===== src/rtl/taillight_if.sv =====
// Request and lamp-drive signals between the driver-input synchronisers
// and the tail-light sequencer.
interface taillight_if;
   logic left;
   logic right;
   logic hazard;
   logic brake;
   logic la;
   logic lb;
   logic lc;
   logic ra;
   logic rb;
   logic rc;
   logic busy;

   modport master (
      output left, right, hazard, brake,
      input  la, lb, lc, ra, rb, rc, busy
   );

   modport slave (
      input  left, right, hazard, brake,
      output la, lb, lc, ra, rb, rc, busy
   );
endinterface


===== src/rtl/taillight_sequencer.sv =====
// Tail-light sequencer: arbitrates turn, hazard and brake requests and paces
// the sweep animation with a free-running prescaler of TICK_DIV cycles per step.
module taillight_sequencer #(
   parameter int TICK_DIV = 4
) (
   input logic       clk,
   input logic       reset,
   taillight_if.slave bus
);

   localparam int CNT_W = (TICK_DIV > 2) ? $clog2(TICK_DIV) : 1;
   localparam logic [CNT_W-1:0] CNT_LAST = CNT_W'(TICK_DIV - 1);

   typedef enum logic [3:0] {
      IDLE = 4'd0,
      L1   = 4'd1,
      L2   = 4'd2,
      L3   = 4'd3,
      R1   = 4'd4,
      R2   = 4'd5,
      R3   = 4'd6,
      HON  = 4'd7,
      HOFF = 4'd8
   } state_t;

   state_t           state;
   logic [CNT_W-1:0] cnt;
   logic             tick;
   logic             haz;
   logic [2:0]       left_pat;
   logic [2:0]       right_pat;

   assign tick = (cnt == CNT_LAST);
   assign haz  = bus.hazard | (bus.left & bus.right);

   // NOTE: sequential state uses non-blocking assignments so every register
   // samples pre-edge values regardless of statement order.
   always_ff @(posedge clk) begin
      if (reset) begin
         state <= IDLE;
         cnt   <= '0;
      end else begin
         cnt <= tick ? '0 : cnt + CNT_W'(1);
         if (tick) begin
            if (state == HON) begin
               state <= HOFF;
            end else if (haz) begin
               state <= HON;
            end else begin
               // haz is low here, so left and right are never both set in IDLE
               case (state)
                  IDLE: begin
                     if (bus.left)       state <= L1;
                     else if (bus.right) state <= R1;
                     else                state <= IDLE;
                  end
                  L1:      state <= L2;
                  L2:      state <= L3;
                  L3:      state <= IDLE;
                  R1:      state <= R2;
                  R2:      state <= R3;
                  R3:      state <= IDLE;
                  HOFF:    state <= IDLE;
                  default: state <= IDLE;
               endcase
            end
         end
      end
   end

   // NOTE: both patterns get a default before the case so no latch is inferred.
   always_comb begin
      left_pat  = 3'b000;
      right_pat = 3'b000;

      case (state)
         L1:      left_pat = 3'b100;
         L2:      left_pat = 3'b110;
         L3:      left_pat = 3'b111;
         default: left_pat = (bus.brake || state == HON) ? 3'b111 : 3'b000;
      endcase

      // Brake overrides only a side that is not sweeping
      case (state)
         R1:      right_pat = 3'b100;
         R2:      right_pat = 3'b110;
         R3:      right_pat = 3'b111;
         default: right_pat = (bus.brake || state == HON) ? 3'b111 : 3'b000;
      endcase
   end

   assign bus.la   = left_pat[2];
   assign bus.lb   = left_pat[1];
   assign bus.lc   = left_pat[0];
   assign bus.ra   = right_pat[2];
   assign bus.rb   = right_pat[1];
   assign bus.rc   = right_pat[0];
   assign bus.busy = (state != IDLE);

endmodule


===== src/flat_wrapper.sv =====
// flat-port wrapper written by rule: the top's interface ports become plain ports
module taillight_sequencer_flat 
#(
   parameter int TICK_DIV = 4
)
  (clk, reset, bus_left, bus_right, bus_hazard, bus_brake, bus_la, bus_lb, bus_lc, bus_ra, bus_rb, bus_rc, bus_busy);
  taillight_if bus_i ();
  input logic clk;
  input logic reset;
  input wire logic [$bits(bus_i.left)-1:0] bus_left;
  input wire logic [$bits(bus_i.right)-1:0] bus_right;
  input wire logic [$bits(bus_i.hazard)-1:0] bus_hazard;
  input wire logic [$bits(bus_i.brake)-1:0] bus_brake;
  output wire logic [$bits(bus_i.la)-1:0] bus_la;
  output wire logic [$bits(bus_i.lb)-1:0] bus_lb;
  output wire logic [$bits(bus_i.lc)-1:0] bus_lc;
  output wire logic [$bits(bus_i.ra)-1:0] bus_ra;
  output wire logic [$bits(bus_i.rb)-1:0] bus_rb;
  output wire logic [$bits(bus_i.rc)-1:0] bus_rc;
  output wire logic [$bits(bus_i.busy)-1:0] bus_busy;
  assign bus_i.left = bus_left;
  assign bus_i.right = bus_right;
  assign bus_i.hazard = bus_hazard;
  assign bus_i.brake = bus_brake;
  assign bus_la = bus_i.la;
  assign bus_lb = bus_i.lb;
  assign bus_lc = bus_i.lc;
  assign bus_ra = bus_i.ra;
  assign bus_rb = bus_i.rb;
  assign bus_rc = bus_i.rc;
  assign bus_busy = bus_i.busy;
  taillight_sequencer #(.TICK_DIV(TICK_DIV)) u_core (.clk(clk), .reset(reset), .bus(bus_i));
endmodule

===== config.mk =====
export PLATFORM = ihp-sg13g2
export DESIGN_NAME = taillight_sequencer_flat
export DESIGN_NICKNAME = d
export VERILOG_FILES = /design/src/rtl/taillight_if.sv /design/src/rtl/taillight_sequencer.sv /design/src/flat_wrapper.sv
export SDC_FILE = /design/constraint.sdc
export NUM_CORES = 1
export LEC_CHECK = 0
export BUFFER_PORTS_ARGS = -buffer_cell sg13g2_buf_2
export CORE_AREA = 35 35 98 101
export CTS_BUF_LIST = sg13g2_buf_8 sg13g2_buf_16
export DETAILED_ROUTE_END_ITERATION = 8
export DIE_AREA = 0 0 133 136
export PLACE_DENSITY = 0.47
export REMOVE_ABC_BUFFERS = 1
export SLEW_MARGIN = 10
export SYNTH_ARGS = -nofsm -noshare
export SYNTH_HDL_FRONTEND = slang
export SYNTH_SLANG_ARGS = --single-unit

===== constraint.sdc =====
create_clock -name clk -period 1 [get_ports clk]
set_clock_uncertainty 0.1 [all_clocks]
set_input_delay 0.05 -clock clk [delete_from_list [all_inputs] [get_ports clk]]
set_output_delay 0.05 -clock clk [all_outputs]
set_load 0.03 [all_outputs]

After elaboration in Yosys (flattened, before gate mapping)
Index checks and enable logic that the tools add are counted.
- $add $sub $neg: 1
- eq/ne operators: 8
- multiplexer cells: 8
- bitwise gates (word level): 2
- reduce and logical (&&, ||, !) cells: 4
- operator list (kind ; number):
    one-hot mux 4 bit (5 select lines) ; 1
    one-hot mux 3 bit (3 select lines) ; 2
    == test 4 x 3 -> 1 bit, second input constant ; 4
    2-to-1 mux 4 bit ; 3
    == test 4 x 2 -> 1 bit, second input constant ; 2
    2-to-1 mux 3 bit ; 2
    == test 4 x 1 -> 1 bit, second input constant ; 1
    zero test 4 bit ; 1
    nonzero test 4 bit ; 1
    adder 2 x 1 -> 2 bit, second input constant ; 1
    == test 2 bit, second input constant ; 1
    OR reduction 2 bit ; 1
    AND 1 bit ; 1
    logical OR 1 bit ; 1
    OR 1 bit ; 1
- bits in registers: 6
- bits of input ports: 6
- output and inout bits: 7

Depth between registers and ports, before layout
- word-level depth: 5
- gate-level depth with buffers: 5
- depth with buffers taken out: 4

Worst setup path after synthesis
No wires, ideal clock.
- path kind: register to output
- from: register u_core.state[3]
- to: output port bus_rb
- data arrival time: 0.769 ns
- data required time: 0.850 ns
- slack: 0.081 ns
- stages on the path, launching flop included: 5
- buffers on the path: 0
- cells stage by stage: dfrbpq_1 > inv_2 > nand2_2 > mux2_1 > or2_1
- cells in the longest elaborated chain, start to end: 4
- RTL lines (what ; line ; source):
    start, declared ; taillight_sequencer.sv:26 ; state_t state;
    start signal, assigned ; taillight_sequencer.sv:40 ; state <= IDLE;
    start signal, assigned ; taillight_sequencer.sv:46 ; state <= HOFF;
    start signal, assigned ; taillight_sequencer.sv:48 ; state <= HON;
    == test 4 x 3 -> 1 bit ; taillight_sequencer.sv:88 ; default: right_pat = (bus.brake || state == HON) ? 3'b111 : 3'b000;
    logical OR 1 bit ; taillight_sequencer.sv:88 ;
    2-to-1 mux 3 bit ; taillight_sequencer.sv:88 ;
    one-hot mux 3 bit (3 select lines) (*) ; taillight_sequencer.sv:84 ; case (state)
    end, declared ; flat_wrapper.sv:18 ; output wire logic [$bits(bus_i.rb)-1:0] bus_rb;
Mark *: on every way between the ends. The rest lies on a longest branch, timed or not.

Final worst setup path
Same ends and word-level chain as after synthesis.

==> impl_results.md <==
- Outcome: finished, final reports clean
- Ports: 13
- Worst-Skew Late Latency: 0.12 ns
- Reg2reg setup slack: 0.17 ns
- Core Region: 0.00380 sq mm
- FF+latch count, synth: 6
- Tcrit/Tclk final: 0.955
- DRT iter0 DRCs: 10
- Worst-Margin Slew: 0.119 ns
- PwrDens: 759 mW/mm^2
- Routed length on Metal3: 1090 um
- H-tree depth: 1
- Final hold slack: 0.140 ns
- Reg2reg path depth: 5
- TritonRoute pass-1 iters: 3
- Crit path capture: bus_rb
- Metal4 routed WL: 3 um
- Most common flop cell mapped by yosys: dfrbpq_1
- Critical path required time: 0.85 ns
- DRC Markers: 0
- Post-route antenna net violation count: 0
- # Taps: 0
- CTS tree: built
- Die Span X: 133 um
- Final Hold Viols: 0
- Hold crit path type: in2reg
- Starting Density: 0.203
- DRT Wirelength: 1740 um
- R2r endpoint: u_core.state[1]
- IO buf count: 12
- Clk root buf: buf_8
- Post-Syn Area: 773 sq um
- Crit path launch: u_core.state[3]
- CTS buffer count: 3
- Via count: 443
- Arr. time, crit path: 0.80 ns
- ANT cells: 0
- DP HPWL: 1420 um
- WL Metal2: 647 um
- Fillers: 278
- DR vias/cell: 5.54
- Post-synthesis sequential area ratio: 0.380
- Synth-to-Final Area Change: 32.9%
- Die Y: 136 um
- Max VDD drop: 4060 uV
- TNS Setup: 0 ns
- Critical path class: reg2out
- Leak: 0.177 uW
- Crit path time final: 0.955 ns
- Max-fanout violation count: 0
- CP startpoint kind: register
- RSZ-0062 raised after global routing: false
- Max Cap Viol: 0
- R2R Path Start: u_core.state[3]
- Antenna violations before repair: 0
- # rows: 16
- Max_slew headroom: 0.952
- Full die area: 0.0181 sq mm
- Largest net degree at the start of global routing: 9
- Average cell area after synthesis: 13.6 sq um
- Reg area: 301 sq um
- Placed Area: 902 sq um
- Footprint of the multi-input gates: 425 sq um
- Unique masters post-synth: 22
- Vias in the first global route: 463
- Worst-path clk slew: 0.02 ns
- Total grt overflow: 0
- Pins Over Slew Limit: 0
- Nets: 88
- Worst Path Max Fanout: 6
- Total global-route track usage: 0.0143
- Gpl congestion: 0.534
- CP Capture Type: output port
- Mapped Cells: 57
- Most common cell after layout, fill and taps aside: buf_2
- Final setup fails: 0
- Design area: 0.00103 sq mm
- First-pass GRT wire length: 2750 um
- Max Used Layer: Metal4
- Routed length per instance: 21.8 um
- Share of cells above drive strength 1: 0.338
- Fmax: 1.05 GHz
- Ys Warns: 1
- CTS sink count: 6
- Commonest cells after routing, fill and taps aside: buf_2 (11), o21ai_1 (9), a21oi_1 (8), tiehi (6), nand2_1 (5)
- Max Root-Sink Buffers: 2
-- routing by layer --
| layer | GRT usage | up-vias |
|---|---|---|
| Metal1 | - | 235 |
| Metal2 | 0.0248 | 206 |
| Metal3 | 0.0313 | 2 |
| Metal4 | 0 | 0 |
| Metal5 | 0 | - |
-- through the flow --
step	std cells	setup WS, ns	util	total power, uW
after floorplan	61	0.0812	-	437
after global placement	74	0.0784	0.237	484
after detailed placement	74	0.0854	0.237	484
after CTS	78	0.00601	0.261	783
after global routing	80	0.00581	0.270	818
final	80	0.0452	0.270	779
-- timing repair --
item,CTS,global route
setup buffers,0,2
hold buffers,1,0
endpoints found under the setup margin,4,4
pin swaps,0,1
gates resized for setup,3,6
endpoints found under the hold margin,3,0
-- power by group --
part,internal (uW),switching (uW)
logic,55.1,74.2
clock network,220,69.6
registers,347,13.9
total,621,158
-- kinds of logic (layout without fill, tap and decap cells) --
logic type	after synthesis	count (layout)	synth area share
flip-flops	6	6	0.380
XOR/XNOR	1	1	0.0188
AND/OR/NAND/NOR	25	25	0.289
AO/OA/AOI/OAI	18	18	0.218
other	1	6	0.00939
multiplexers	1	1	0.0235
buffers and inverters	5	23	0.0610
-- state kept, by name (all words and copies together), names as in the netlist --
| name | count |
|---|---|
| u_core.state | 4 |
| u_core.cnt | 2 |
-- synth_stat cells (2+ instances only) --
master,count,area share
o21ai_1,9,0.11
a21oi_1,8,0.094
dfrbpq_1,6,0.38
nand2_1,5,0.047
nor2_1,4,0.038
inv_1,3,0.021
nor2b_1,3,0.035
or2_1,3,0.035
and2_1,2,0.023
nand3_1,2,0.023
-- layout make-up --
| cell class | instances | area share |
|---|---|---|
| Clock buffer | 3 | 0.0689 |
| Sequential cell | 6 | 0.293 |
| Timing Repair Buffer | 16 | 0.155 |
| Multi-Input combinational cell | 45 | 0.413 |
| Inverter | 4 | 0.0265 |
| Tie cell | 6 | 0.0424 |
-- critical path, stage by stage, from the launching register on --
cell	delay, ns
dfrbpq_2	0.21
inv_2	0.05
nand2_2	0.05
mux2_1	0.17
or2_1	0.11
buf_4	0.09
-- worst min path at each step --
stage	end	depth (start not counted)	slack [ns]	startpoint
finish	u_core.state[2]	4	0.14	bus_hazard
global route	u_core.state[0]	5	0.17	bus_hazard
CTS	u_core.state[2]	4	0.14	bus_hazard
detailed placement	u_core.cnt[0]	2	0.11	reset
global placement	u_core.cnt[0]	2	0.11	reset
floorplan	u_core.cnt[0]	1	0.003	reset
No activity file was read; power rests on OpenSTA's default activity.
